**src/rtl/inv_remap_pkg.sv**
```systemverilog
// -----------------------------------------------------------------------------
// inv_remap_pkg
// Shared definitions for the inverse piecewise-linear mapper and its forward
// mapper `remap`.
//   W1        : m1 code width
//   W2        : m2 code width (W1-1)
//   CW        : bisection iteration counter width
//   state_t   : controller states IDLE / SEARCH / CHECK / DONE
//   SEG_*     : forward-map segment table (base value and slope shift)
// -----------------------------------------------------------------------------
package inv_remap_pkg;

    localparam int W1 = 8;
    localparam int W2 = W1 - 1;
    localparam int CW = $clog2(W1) + 1;

    typedef enum logic [1:0] {
        IDLE   = 2'd0,
        SEARCH = 2'd1,
        CHECK  = 2'd2,
        DONE   = 2'd3
    } state_t;

    // Forward map: the m1 range is split into 2^SEG_BITS equal segments
    // selected by the top m1 bits. Each segment is base + (offset >> shift).
    // The bases leave holes between segments (m2 codes that no m1 maps to),
    // and shifts >= 1 give flat runs, so both ties and gaps exist.
    localparam int SEG_BITS = 2;
    localparam int NSEG     = 1 << SEG_BITS;
    localparam int SEG_BASE  [NSEG] = '{0, 34, 52, 62};
    localparam int SEG_SHIFT [NSEG] = '{1, 2, 3, 4};

    // Overflow-free midpoint of an inclusive [lo, hi] interval with lo <= hi.
    function automatic logic [W1-1:0] bisect_mid(input logic [W1-1:0] lo,
                                                 input logic [W1-1:0] hi);
        return lo + ((hi - lo) >> 1);
    endfunction

endpackage

```
**src/rtl/inv_remap_remap.sv**
```systemverilog
// -----------------------------------------------------------------------------
// remap
// Combinational forward piecewise-linear mapper m1 -> m2. Monotone
// nondecreasing over the whole m1 range.
//   i_x  in  W1  m1 code
//   o_y  out W2  mapped m2 code
// -----------------------------------------------------------------------------
module remap
    import inv_remap_pkg::*;
(
    input  logic [W1-1:0] i_x,
    output logic [W2-1:0] o_y
);

    logic [W1-SEG_BITS-1:0] w_off;
    logic [W2-1:0]          w_seg_y [NSEG];

    assign w_off = i_x[W1-SEG_BITS-1:0];

    // One candidate per segment; the top bits pick the live one.
    genvar gi;
    generate
        for (gi = 0; gi < NSEG; gi++) begin : g_seg
            assign w_seg_y[gi] = W2'(SEG_BASE[gi]) + W2'(w_off >> SEG_SHIFT[gi]);
        end
    endgenerate

    assign o_y = w_seg_y[i_x[W1-1 -: SEG_BITS]];

endmodule

```
**src/rtl/inv_remap.sv**
```systemverilog
// -----------------------------------------------------------------------------
// inv_remap
// Inverse of the forward mapper `remap`: for a target m2 code returns the
// smallest m1 code x with remap(x) >= target, using a fixed-length bisection
// (one forward evaluation per cycle), then one CHECK cycle on the result.
//   clk        in   1   system clock, rising edge
//   rst_n      in   1   asynchronous active-low reset
//   in_valid   in   1   target present
//   in_ready   out  1   block can accept a target (IDLE only)
//   in_m2      in   W2  target m2 code
//   out_valid  out  1   result present
//   out_ready  in   1   consumer accepts result
//   out_m1     out  W1  recovered m1 code
//   out_exact  out  1   remap(out_m1) == target
//   out_sat    out  1   target above remap(all-ones); out_m1 is all-ones
// -----------------------------------------------------------------------------
module inv_remap
    import inv_remap_pkg::*;
(
    input  logic          clk,
    input  logic          rst_n,
    input  logic          in_valid,
    output logic          in_ready,
    input  logic [W2-1:0] in_m2,
    output logic          out_valid,
    input  logic          out_ready,
    output logic [W1-1:0] out_m1,
    output logic          out_exact,
    output logic          out_sat
);

    state_t        r_state;
    state_t        w_state_next;

    logic [W2-1:0] r_target;
    logic [W1-1:0] r_lo;
    logic [W1-1:0] r_hi;
    logic [CW-1:0] r_cnt;
    logic [W1-1:0] r_out_m1;
    logic          r_out_exact;
    logic          r_out_sat;

    logic [W1-1:0] w_mid;
    logic [W1-1:0] w_f_in;
    logic [W2-1:0] w_f_out;
    logic          w_ge;
    logic          w_search_last;

    // ---------------------------------------------------------------------
    // Single forward-mapper instance, shared between bisection and check.
    // ---------------------------------------------------------------------
    assign w_mid  = bisect_mid(r_lo, r_hi);
    assign w_f_in = (r_state == CHECK) ? r_lo : w_mid;

    remap u_remap (
        .i_x (w_f_in),
        .o_y (w_f_out)
    );

    assign w_ge          = (w_f_out >= r_target);
    // Always run W1 iterations, even after convergence, for fixed latency.
    assign w_search_last = (r_cnt == CW'(W1 - 1));

    // ---------------------------------------------------------------------
    // FSM: state register
    // ---------------------------------------------------------------------
    always_ff @(posedge clk or negedge rst_n) begin
        if (!rst_n) begin
            r_state <= IDLE;
        end else begin
            r_state <= w_state_next;
        end
    end

    // ---------------------------------------------------------------------
    // FSM: next state
    // ---------------------------------------------------------------------
    always_comb begin
        w_state_next = r_state;
        case (r_state)
            IDLE:    if (in_valid)      w_state_next = SEARCH;
            SEARCH:  if (w_search_last) w_state_next = CHECK;
            CHECK:                      w_state_next = DONE;
            DONE:    if (out_ready)     w_state_next = IDLE;
            default:                    w_state_next = IDLE;
        endcase
    end

    // ---------------------------------------------------------------------
    // FSM: outputs
    // ---------------------------------------------------------------------
    always_comb begin
        in_ready  = (r_state == IDLE);
        out_valid = (r_state == DONE);
    end

    assign out_m1    = r_out_m1;
    assign out_exact = r_out_exact;
    assign out_sat   = r_out_sat;

    // ---------------------------------------------------------------------
    // Search datapath and registered results
    // ---------------------------------------------------------------------
    always_ff @(posedge clk or negedge rst_n) begin
        if (!rst_n) begin
            r_target    <= '0;
            r_lo        <= '0;
            r_hi        <= '1;
            r_cnt       <= '0;
            r_out_m1    <= '0;
            r_out_exact <= 1'b0;
            r_out_sat   <= 1'b0;
        end else begin
            case (r_state)
                IDLE: begin
                    if (in_valid) begin
                        r_target <= in_m2;
                        r_lo     <= '0;
                        r_hi     <= '1;
                        r_cnt    <= '0;
                    end
                end
                SEARCH: begin
                    // Once the interval collapses, stepping lo past hi would
                    // corrupt the answer, so hold it for the remaining cycles.
                    if (r_lo != r_hi) begin
                        if (w_ge) begin
                            r_hi <= w_mid;
                        end else begin
                            r_lo <= w_mid + W1'(1);
                        end
                    end
                    r_cnt <= r_cnt + CW'(1);
                end
                CHECK: begin
                    // lo only stays below target when it reached all-ones.
                    r_out_m1    <= r_lo;
                    r_out_exact <= (w_f_out == r_target);
                    r_out_sat   <= (w_f_out <  r_target);
                end
                default: begin
                end
            endcase
        end
    end

endmodule

```
**config.mk**
```make
export PLATFORM = ihp-sg13g2
export DESIGN_NAME = inv_remap
export DESIGN_NICKNAME = d
export VERILOG_FILES = /design/src/rtl/inv_remap_pkg.sv /design/src/rtl/inv_remap_remap.sv /design/src/rtl/inv_remap.sv
export SDC_FILE = /design/constraint.sdc
export NUM_CORES = 1
export LEC_CHECK = 0
export BUFFER_PORTS_ARGS = -buffer_cell sg13g2_buf_4
export CELL_PAD_IN_SITES_DETAIL_PLACEMENT = 0
export CELL_PAD_IN_SITES_GLOBAL_PLACEMENT = 1
export CORE_MARGIN = 20
export CORE_UTILIZATION = 49
export DETAILED_ROUTE_END_ITERATION = 8
export PLACE_DENSITY_LB_ADDON = 0.1
export REMOVE_ABC_BUFFERS = 1
export SLEW_MARGIN = 15
export SYNTH_ARGS = -nofsm -noshare
export SYNTH_HDL_FRONTEND = slang
export SYNTH_SLANG_ARGS = --single-unit
export TNS_END_PERCENT = 100
```
**constraint.sdc**
```tcl
create_clock -name clk -period 3.8 [get_ports clk]
set_clock_uncertainty 0.15 [all_clocks]
set_input_delay 0.38 -clock clk [delete_from_list [all_inputs] [get_ports clk]]
set_output_delay 0.38 -clock clk [all_outputs]
set_load 0.005 [all_outputs]
```
==> reports/metrics.yaml, run 1 <==
status:
  outcome: "completed"
sta:
  worst_pin_slew_ns: 0.4171
  period_share_pct: 93.82
  worst_slack_ns: 0.2350
  relSlewSlack_pct: 83.37
  final-setup-viol-count: 0
  slew_violations: 0
  hold_violations: 0
  drv_fanout: 0
  whs_ns: 0.1372
  finalCriticalPeriod_ns: 3.565
  max_freq_ghz: 0.2805
  rsz0062_at_grt: "no"
  tns_ns: 0
critical_path:
  worstReg2RegEnd: "r_hi[2]$_DFFE_PN1P_"
  critical_path_class: "register to register"
  worst_ep_arrival_time_ns: 3.50
  end_kind: "register"
  crit-reg2reg-launch: "r_lo[4]$_DFFE_PN0P_"
  r2r_slack_ns: 0.24
  crit_path_max_fanout: 8
  crit_path_start_kind: "register"
  cp_data_required_time_ns: 3.74
  ff2ff_path_depth: 19
grt:
  track_usage_pct: 8.252
  grt_overflow: 0
  antenna_found_initial: 0
  grt_pass1_vias: 3584
  grt_max_degree: 9
  grt_pass1_wl_um: 23080
layout:
  nFillCells: 791
  nNetsFinal: 554
  diodes: 0
  synthToLayoutAreaGrowth_pct: 6.200
  drive_gt1_share_pct: 7.565
logic_synthesis:
  ys.warnings.count: 1
  synth_cells: 499
  synth_seq_cells: 39
  synth.avg_cell_area_um2: 13.25
  ys_seq_area_share_pct: 28.89
  syn-cell-area_um2: 6613
  synth_cell_type_count: 33
floorplanning:
  rows: 30
  start_util_pct: 50.41
  pin_count: 23
  fp.coreArea_um2: 13120
  die_h_um: 156.2
  die-area_um2: 24390
  die_width_um: 156.2
  taps: 0
clock_tree:
  numCtsBuffers: 9
  clk_latency_ns: 0.22
  cts_tree: "built"
  cts.sinks: 39
  htree_levels: 3
  clk_pin_slew_ns: 0.04
  holdBufCountCts: 0
  cts_root_buffer: "buf_4"
  clockBufferDepth: 2
min_path:
  hold_path_class: "register to register"
  hp-start: "out_m1[7]$_DFFE_PN0P_"
  whs_path_depth: 2
  hold_end: "out_m1[7]$_DFFE_PN0P_"
route:
  drt_iter0_drc: 290
  wl_um: 14650
  drcViolationCount: 0
  wl_per_cell_um: 27.03
  firstDrtPassIters: 4
  num_vias: 3738
  postRouteAntennaNets: 0
  viasPerCell: 6.897
flow_run:
  max_cap_violations: 0
place:
  routabilityCongestion: 0.5006
  post-place-ws_ns: 0.1095
  numPortBuffers: 22
  dp_hpwl_um: 11590
==> how the worst max path moves through the flow <==
stage	from	endpoint	slack, ns	depth (start not counted)
finish	r_lo[4]$_DFFE_PN0P_	r_hi[2]$_DFFE_PN1P_	0.24	19
floorplan	r_lo[2]$_DFFE_PN0P_	r_lo[0]$_DFFE_PN0P_	0.43	15
detailed placement	r_lo[3]$_DFFE_PN0P_	r_lo[7]$_DFFE_PN0P_	0.11	17
global placement	r_lo[3]$_DFFE_PN0P_	r_lo[2]$_DFFE_PN0P_	0.16	17
global route	r_lo[4]$_DFFE_PN0P_	r_hi[2]$_DFFE_PN1P_	0.005	19
CTS	r_lo[3]$_DFFE_PN0P_	r_lo[7]$_DFFE_PN0P_	0.09	16
==> cell usage after synthesis, drive strengths merged <==
| master | count | area share, % |
|---|---|---|
| mux2 | 17 | 4.7 |
| nand2 | 42 | 4.6 |
| nor2b | 3 | 0.41 |
| xor2 | 10 | 2.2 |
| a221oi | 17 | 3.7 |
| nand4 | 14 | 2.3 |
| nor3 | 10 | 1.4 |
| inv | 35 | 2.9 |
| nand3 | 30 | 4.1 |
| and4 | 7 | 1.5 |
| nor4 | 12 | 2.3 |
| nor2 | 37 | 4.1 |
| a21oi | 22 | 3.1 |
| nand3b | 5 | 0.96 |
| and2 | 15 | 2.1 |
| and3 | 8 | 1.5 |
| dfrbpq | 39 | 29 |
| a22oi | 16 | 2.6 |
| or2 | 10 | 1.4 |
| a21o | 9 | 1.7 |
| xnor2 | 28 | 6.1 |
| or3 | 4 | 0.77 |
| buf | 43 | 6.8 |
| nand2b | 6 | 0.82 |
| or4 | 8 | 1.8 |
| o21ai | 52 | 7.1 |
==> worst max-delay path: stages (launching register included) <==
cell and delay [ns]:
dfrbpq_1 0.20, buf_1 0.17, nand2_1 0.07, o21ai_1 0.10, a22oi_1 0.27, buf_1 0.19, mux2_1 0.21, and2_1 0.10
or4_1 0.24, a221oi_1 0.19, nand3_1 0.24, nor4_1 0.30, nor2_1 0.12, a22oi_1 0.11, a22oi_1 0.12, o21ai_1 0.15
buf_1 0.12, buf_1 0.18, nand3_1 0.12, o21ai_1 0.07
==> placed cells by master, fill, tap and decap left out, types with 3 or more instances in the layout <==
master    instances
a21o_1            9
a21oi_1          21
a221oi_1         17
a22oi_1          16
and2_1           15
and3_1            8
and4_1            7
buf_1            50
buf_2             3
buf_4            32
dfrbpq_1         39
inv_1            34
mux2_1           17
nand2_1          42
nand2b_1          6
nand3_1          30
nand3b_1          5
nand4_1          14
nor2_1           36
nor2b_1           3
nor3_1           10
nor4_1           10
o21ai_1          52
or2_1            10
or3_1             4
or4_1             8
xnor2_1          28
xor2_1           10
==> repair_timing <==
action                                  CTS  global route
setup buffers                             0            13
endpoints found under the setup margin    0            15
endpoints found under the hold margin     0             0
resized for setup                         0             1
==> state kept, by name (all words and copies together), names as in the netlist <==
register and cells:
r_hi 8, out_sat 1, r_cnt 4, out_exact 1
r_target 7, out_m1 8, r_state 2, r_lo 8
==> through the flow <==
step,cell area [µm²],cells,util (%)
2_1_floorplan,6164,456,-
3_3_place_gp,6782,519,51.70
3_5_place_dp,6782,519,51.70
4_1_cts,6918,529,52.74
5_1_grt,7024,542,53.54
6_report,7024,542,53.54
==> area by class of cell <==
| class | instances | area, µm² | share of cell area (%) |
|---|---|---|---|
| Clock buffer | 9 | 130.6 | 1.860 |
| Clock inverter | 1 | 5.443 | 0.07750 |
| Inverter | 35 | 194.1 | 2.764 |
| Multi-Input combinational cell | 382 | 4059 | 57.79 |
| Sequential cell | 39 | 1911 | 27.20 |
| Timing Repair Buffer | 76 | 723.9 | 10.31 |
==> logic make-up after synthesis <==
family / Yosys count / synth area share (%)
mux: 17 / 4.664
simple gates: 211 / 30.04
xor+xnor: 38 / 8.341
compound gates: 116 / 18.32
flops: 39 / 28.89
buf+inv: 78 / 9.740
==> metal layers <==
layer / up-vias / global-route usage [%] / routed length [µm]
Metal3: 121 / 12.92 / 6406
Metal5: - / 0 / 0
Metal4: 0 / 0.05714 / 735
Metal1: 1882 / - / -
Metal2: 1735 / 20.99 / 7506
Power of run 1 is not shown: default switching activity piles up to over one toggle a cycle in this logic, so the estimate is an artifact.
==> run 2: changes to the inputs <==
--- a/config.mk
+++ b/config.mk
@@ -5,12 +5,12 @@
 export SDC_FILE = /design/constraint.sdc
 export NUM_CORES = 1
 export LEC_CHECK = 0
-export BUFFER_PORTS_ARGS = -buffer_cell sg13g2_buf_4
 export CELL_PAD_IN_SITES_DETAIL_PLACEMENT = 0
 export CELL_PAD_IN_SITES_GLOBAL_PLACEMENT = 1
 export CORE_MARGIN = 20
-export CORE_UTILIZATION = 49
+export CORE_UTILIZATION = 51
 export DETAILED_ROUTE_END_ITERATION = 8
+export DONT_BUFFER_PORTS = 1
 export PLACE_DENSITY_LB_ADDON = 0.1
 export REMOVE_ABC_BUFFERS = 1
 export SLEW_MARGIN = 15
==> reports/metrics.yaml, run 2 (same netlist as run 1, synthesis figures left out) <==
layout:
  nNetsFinal: 522  # -5.8%
  final_cells: 510  # -5.9%
  diodes: 0  # unchanged
  final_common_cell: "o21ai_1"
  nFillCells: 763  # -3.5%
  final_cell_mix: "o21ai_1, nand2_1, buf_1"
  drive_gt1_share_pct: 3.333  # -4.2 points
  synthToLayoutAreaGrowth_pct: 0.2194
status:
  outcome: "completed"
grt:
  track_usage_pct: 8.200  # -0.052 points
  antenna_found_initial: 0  # unchanged
  grt_pass1_vias: 3564  # -0.56%
  grt_max_degree: 40  # +31
  grt_overflow: 0  # unchanged
  grt_pass1_wl_um: 22650  # -1.9%
sta:
  period_share_pct: 92.28  # -1.5 points
  whs_ns: 0.1024  # -0.03477 ns
  finalCriticalPeriod_ns: 3.506  # -0.05848 ns
  relSlewSlack_pct: 83.14  # -0.23 points
  drv_fanout: 0  # unchanged
  max_freq_ghz: 0.2852  # +1.7%
  slew_violations: 0  # unchanged
  worst_pin_slew_ns: 0.4228  # +0.005679 ns
  final-setup-viol-count: 0  # unchanged
  hold_violations: 0  # unchanged
critical_path:
  critPathSlowestCell: "a221oi_1"
  critical_path.max_stage_delay_ns: 0.27  # -0.03 ns
  crit_path_start_kind: "register"
  worst_ep_arrival_time_ns: 3.45  # -0.05 ns
  crit_path_max_fanout: 8  # unchanged
  critical_path_class: "register to register"
  cp_cell_sequence: "inv_2 -> a221oi_1 -> a22oi_1 -> buf_1 -> mux2_1 -> and2_1 -> or4_1 -> a221oi_1 -> and3_1 -> mux2_1 -> a221oi_1 -> nand3b_1 -> a22oi_1 -> o21ai_1 -> o21ai_1 -> buf_1 -> o21ai_1"
  cp_data_required_time_ns: 3.74  # about the same
  end_kind: "register"
route:
  firstDrtPassIters: 5  # +1
  wl_um: 14340  # -2.1%
  postRouteAntennaNets: 0  # unchanged
  drt_iter0_drc: 257  # -11%
  wl_per_cell_um: 28.13  # +4.1%
  num_vias: 3693  # -1.2%
  drcViolationCount: 0  # unchanged
  viasPerCell: 7.241  # +5.0%
floorplanning:
  die_width_um: 153.9  # -1.5%
  pin_count: 23  # unchanged
  die_h_um: 153.9  # -1.5%
  taps: 0  # unchanged
  die-area_um2: 23680  # -2.9%
  start_util_pct: 53.26  # +2.8 points
  rows: 29  # -3.3%
  fp.coreArea_um2: 12420  # -5.3%
min_path:
  hold_path_class: "input port to async pin"
clock_tree:
  clockBufferDepth: 2  # unchanged
  cts_tree: "built"
  holdBufCountCts: 0  # unchanged
  cts_root_buffer: "buf_4"
  cts_setup_buffers: 0  # unchanged
  cts.sinks: 39  # unchanged
  clk_pin_slew_ns: 0.04  # about the same
  numCtsBuffers: 9  # unchanged
  cts_resized: 0  # unchanged
  htree_levels: 3  # unchanged
  clk_latency_ns: 0.23  # about the same
place:
  dp.cells: 495  # -4.6%
  numPortBuffers: 0  # -100%
  routabilityCongestion: 0.4937  # -1.4%
  dp_hpwl_um: 11130  # -3.9%
flow_run:
  max_cap_violations: 0  # unchanged
-- run 2: cell count changes in the layout (fill, tap and decap cells not counted) --
cell,before,now
buf_1,50,42
buf_2,3,1
buf_4,32,10
-- run 2: stage by stage --
step | setup WS, ns | instance area (µm²) | utilization, % | setup TNS, ns
CTS | 0.2100 | 6583 | 53.01 | 0
global placement | 0.3506 | 6447 | 51.91 | 0
detailed placement | 0.2307 | 6447 | 51.91 | 0
floorplan | 0.4285 | 6164 | - | 0
global route | -0.02160 | 6628 | 53.38 | -0.09891
finish | 0.2935 | 6628 | 53.38 | 0
-- run 2: area by class of cell --
class	count	area, µm²	share of cell area, %
clock inverters	1	5.443	0.08212
clock buffers	9	130.6	1.971
multi-input cells	382	4059	61.24
repair buffers	44	328.4	4.955
inverters	35	194.1	2.929
flip-flops and latches	39	1911	28.83
-- run 2: final timing paths --
kind	cells past startpoint	from	slack (ns)	end
max in group asynchronous	0	rst_n	3.36	r_target[2]$_DFFE_PN0P_
setup / recovery	17	r_lo[2]$_DFFE_PN0P_	0.29	r_lo[3]$_DFFE_PN0P_
hold reg to reg	2	out_m1[7]$_DFFE_PN0P_	0.15	out_m1[7]$_DFFE_PN0P_
min in group clk	2	in_valid	0.12	r_state[0]$_DFFE_PN0P_
setup reg to reg	17	r_lo[2]$_DFFE_PN0P_	0.29	r_lo[3]$_DFFE_PN0P_
hold / removal	0	rst_n	0.10	r_cnt[2]$_DFFE_PN0P_
-- run 2: routing by layer --
metal | routed length, µm | GRT usage [%] | share of wire (%)
Metal5 | 22 | 0 | 0.15
Metal3 | 6319 | 12.83 | 44
Metal2 | 7217 | 20.74 | 50
Metal4 | 785 | 0.2130 | 5.5
-- run 2: worst max-delay path: cells and delay by family (launching register included) --
kind	cells	cell delay, ns
simple gates	4	0.75
mux	2	0.38
compound gates	8	1.37
buf+inv	3	0.46
flops	1	0.26
Power of run 2 is left out for the same reason.
==> run 3: changes to the inputs <==
--- a/config.mk
+++ b/config.mk
@@ -7,8 +7,7 @@
 export LEC_CHECK = 0
 export CELL_PAD_IN_SITES_DETAIL_PLACEMENT = 0
 export CELL_PAD_IN_SITES_GLOBAL_PLACEMENT = 1
-export CORE_MARGIN = 20
-export CORE_UTILIZATION = 51
+export CORE_UTILIZATION = 46
 export DETAILED_ROUTE_END_ITERATION = 8
 export DONT_BUFFER_PORTS = 1
 export PLACE_DENSITY_LB_ADDON = 0.1
==> constraint.sdc (replaced) <==
create_clock -name clk -period 2.9 [get_ports clk]
set_clock_uncertainty 0.15 [all_clocks]
set_input_delay 0.29 -clock clk [delete_from_list [all_inputs] [get_ports clk]]
set_output_delay 0.29 -clock clk [all_outputs]
set_load 0.005 [all_outputs]
==> reports/metrics.yaml, run 3 (same netlist as run 1, synthesis figures left out) <==
floorplanning:
  die_h_um: 154.9  # +0.67%
  start_util_pct: 47.22  # -6.0 points
  rows: 31  # +6.9%
  pin_count: 23  # unchanged
  die-area_um2: 24000  # +1.3%
  die_width_um: 154.9  # +0.67%
  taps: 0  # unchanged
  fp.coreArea_um2: 14010  # +13%
clock_tree:
  numCtsBuffers: 9  # unchanged
  clockBufferDepth: 2  # unchanged
  htree_levels: 3  # unchanged
  cts.sinks: 39  # unchanged
  cts_root_buffer: "buf_4"
  cts_tree: "built"
  clk_pin_slew_ns: 0.04  # about the same
  clk_latency_ns: 0.22  # about the same
place:
  routabilityCongestion: 0.4854  # -1.7%
  numPortBuffers: 0  # unchanged
  placed_area_um2: 7430  # +15%
  dp_hpwl_um: 12370  # +11%
sta:
  relSlewSlack_pct: 87.25  # +4.1 points
  max_freq_ghz: 0.3204  # +12%
  slew_violations: 0  # unchanged
  worst_slack_ns: -0.2213  # -0.5148 ns
  worst_pin_slew_ns: 0.3197  # -0.1030 ns
  final-setup-viol-count: 18  # +18
  finalCriticalPeriod_ns: 3.121  # -0.3852 ns
  drv_fanout: 0  # unchanged
  period_share_pct: 107.6  # +15 points
  hold_violations: 0  # unchanged
  rsz0062_at_grt: "yes"
status:
  outcome: "finished with violations"
  violations: "negative setup slack"
grt:
  track_usage_pct: 8.979  # +0.78 points
  grt_max_degree: 40  # unchanged
  grt_pass1_wl_um: 25250  # +11%
  grt_pass1_vias: 4036  # +13%
  grt_overflow: 0  # unchanged
  antenna_found_initial: 0  # unchanged
layout:
  nFillCells: 839  # +10%
  synthToLayoutAreaGrowth_pct: 18.57
  finish.instance_area_um2: 7842  # +18%
  finish.utilization_pct: 55.99  # +2.6 points
  diodes: 0  # unchanged
  nNetsFinal: 659  # +26%
  drive_gt1_share_pct: 8.964  # +5.6 points
  final_common_cell: "buf_1"
  final_cell_mix: "buf_1, o21ai_1, nand2_1"
critical_path:
  worst_ep_arrival_time_ns: 3.07  # -0.38 ns
  r2r_slack_ns: -0.22  # -0.51 ns
  critPathSlowestCell: "and3_2"
  path_common_cell: "o21ai_1"
  critical_path_class: "register to register"
  ff2ff_path_depth: 20  # +3
  crit_path_max_fanout: 6  # -2
  cp_data_required_time_ns: 2.85  # -0.89 ns
  worstSetupPathDepth: 20  # +3
  cp_cell_sequence: "buf_1 -> a22oi_1 -> o21ai_1 -> nand3_1 -> a221oi_1 -> a22oi_1 -> buf_1 -> or4_1 -> a221oi_1 -> and3_2 -> buf_8 -> a221oi_1 -> buf_1 -> o21ai_1 -> o21ai_1 -> a21o_1 -> o21ai_1 -> o21ai_1 -> buf_2 -> o21ai_1"
  end_kind: "register"
  crit-reg2reg-launch: "r_hi[1]$_DFFE_PN1P_"
  crit_path_start_kind: "register"
  critPathBufInv: 5  # +2
  worstReg2RegEnd: "r_lo[6]$_DFFE_PN0P_"
  path_delay_family: "compound AO/OA/AOI/OAI gates"
  critical_path.max_stage_delay_ns: 0.23  # -0.04 ns
route:
  num_vias: 4107  # +11%
  wl_per_cell_um: 24.32  # -14%
  metal2Wirelength_um: 8199  # +14%
  viasPerCell: 6.348  # -12%
  wl_um: 15730  # +9.7%
  drt_iter0_drc: 337  # +31%
  postRouteAntennaNets: 0  # unchanged
  drcViolationCount: 0  # unchanged
  wl_metal4_um: 677  # -14%
  dr_wl_metal3_um: 6857  # +8.5%
  firstDrtPassIters: 4  # -1
flow_run:
  max_cap_violations: 0  # unchanged
min_path:
  hold_path_class: "input port to async pin"
## run 3: cell types whose count changed in the layout (fill, tap and decap cells not counted), moves of 2 or more
cell and delta:
buf_1 +107, buf_8 +6, buf_2 +21, dfrbpq_2 +4, nor4_1 -3, dfrbpq_1 -4
buf_4 +2, nor4_2 +3
## run 3: area by class of cell
class | count | area [µm²] | area share, %
flip-flops and latches | 39 | 1918 | 24.46
inverters | 35 | 194.1 | 2.476
clock inverters | 1 | 5.443 | 0.06941
repair buffers | 181 | 1482 | 18.90
clock buffers | 9 | 130.6 | 1.666
multi-input cells | 382 | 4111 | 52.43
## run 3: layer usage
layer	part of all wire [%]	GRT usage [%]
Metal2	52	23.47
Metal3	44	13.57
Metal4	4.3	0.01905
Metal5	0	0
## run 3: how the worst max path moves through the flow
stage                             start                  end  slack, ns
finish              r_hi[1]$_DFFE_PN1P_  r_lo[6]$_DFFE_PN0P_      -0.22
global route        r_hi[1]$_DFFE_PN1P_  r_lo[4]$_DFFE_PN0P_      -0.49
CTS                 r_hi[1]$_DFFE_PN1P_  r_hi[0]$_DFFE_PN1P_      -0.14
detailed placement  r_lo[2]$_DFFE_PN0P_  r_lo[4]$_DFFE_PN0P_      -0.26
global placement    r_lo[2]$_DFFE_PN0P_  r_hi[0]$_DFFE_PN1P_      -0.20
floorplan           r_lo[2]$_DFFE_PN0P_  r_lo[0]$_DFFE_PN0P_      -0.47
## run 3: repair_timing
item,in CTS,in global routing
pin swaps,19,23
cloned,0,0
endpoints found under the hold margin,0,2
hold buffers,0,1
setup buffers,18,11
resized for setup,13,6
endpoints found under the setup margin,18,18
## run 3: per-stage QoR
step                      std cells  hold slack [ns]  setup TNS [ns]  worst slack (ns)
final                           647          0.01340          -3.432           -0.2213
after global routing            647        0.0001511          -7.830           -0.4889
after CTS                       636          0.01146          -2.116           -0.1441
after detailed placement        612           0.1514          -3.970           -0.2614
after global placement          612           0.1408          -2.948           -0.2034
after floorplan                 456           0.1202          -6.121           -0.4715
Power of run 3 is left out for the same reason.
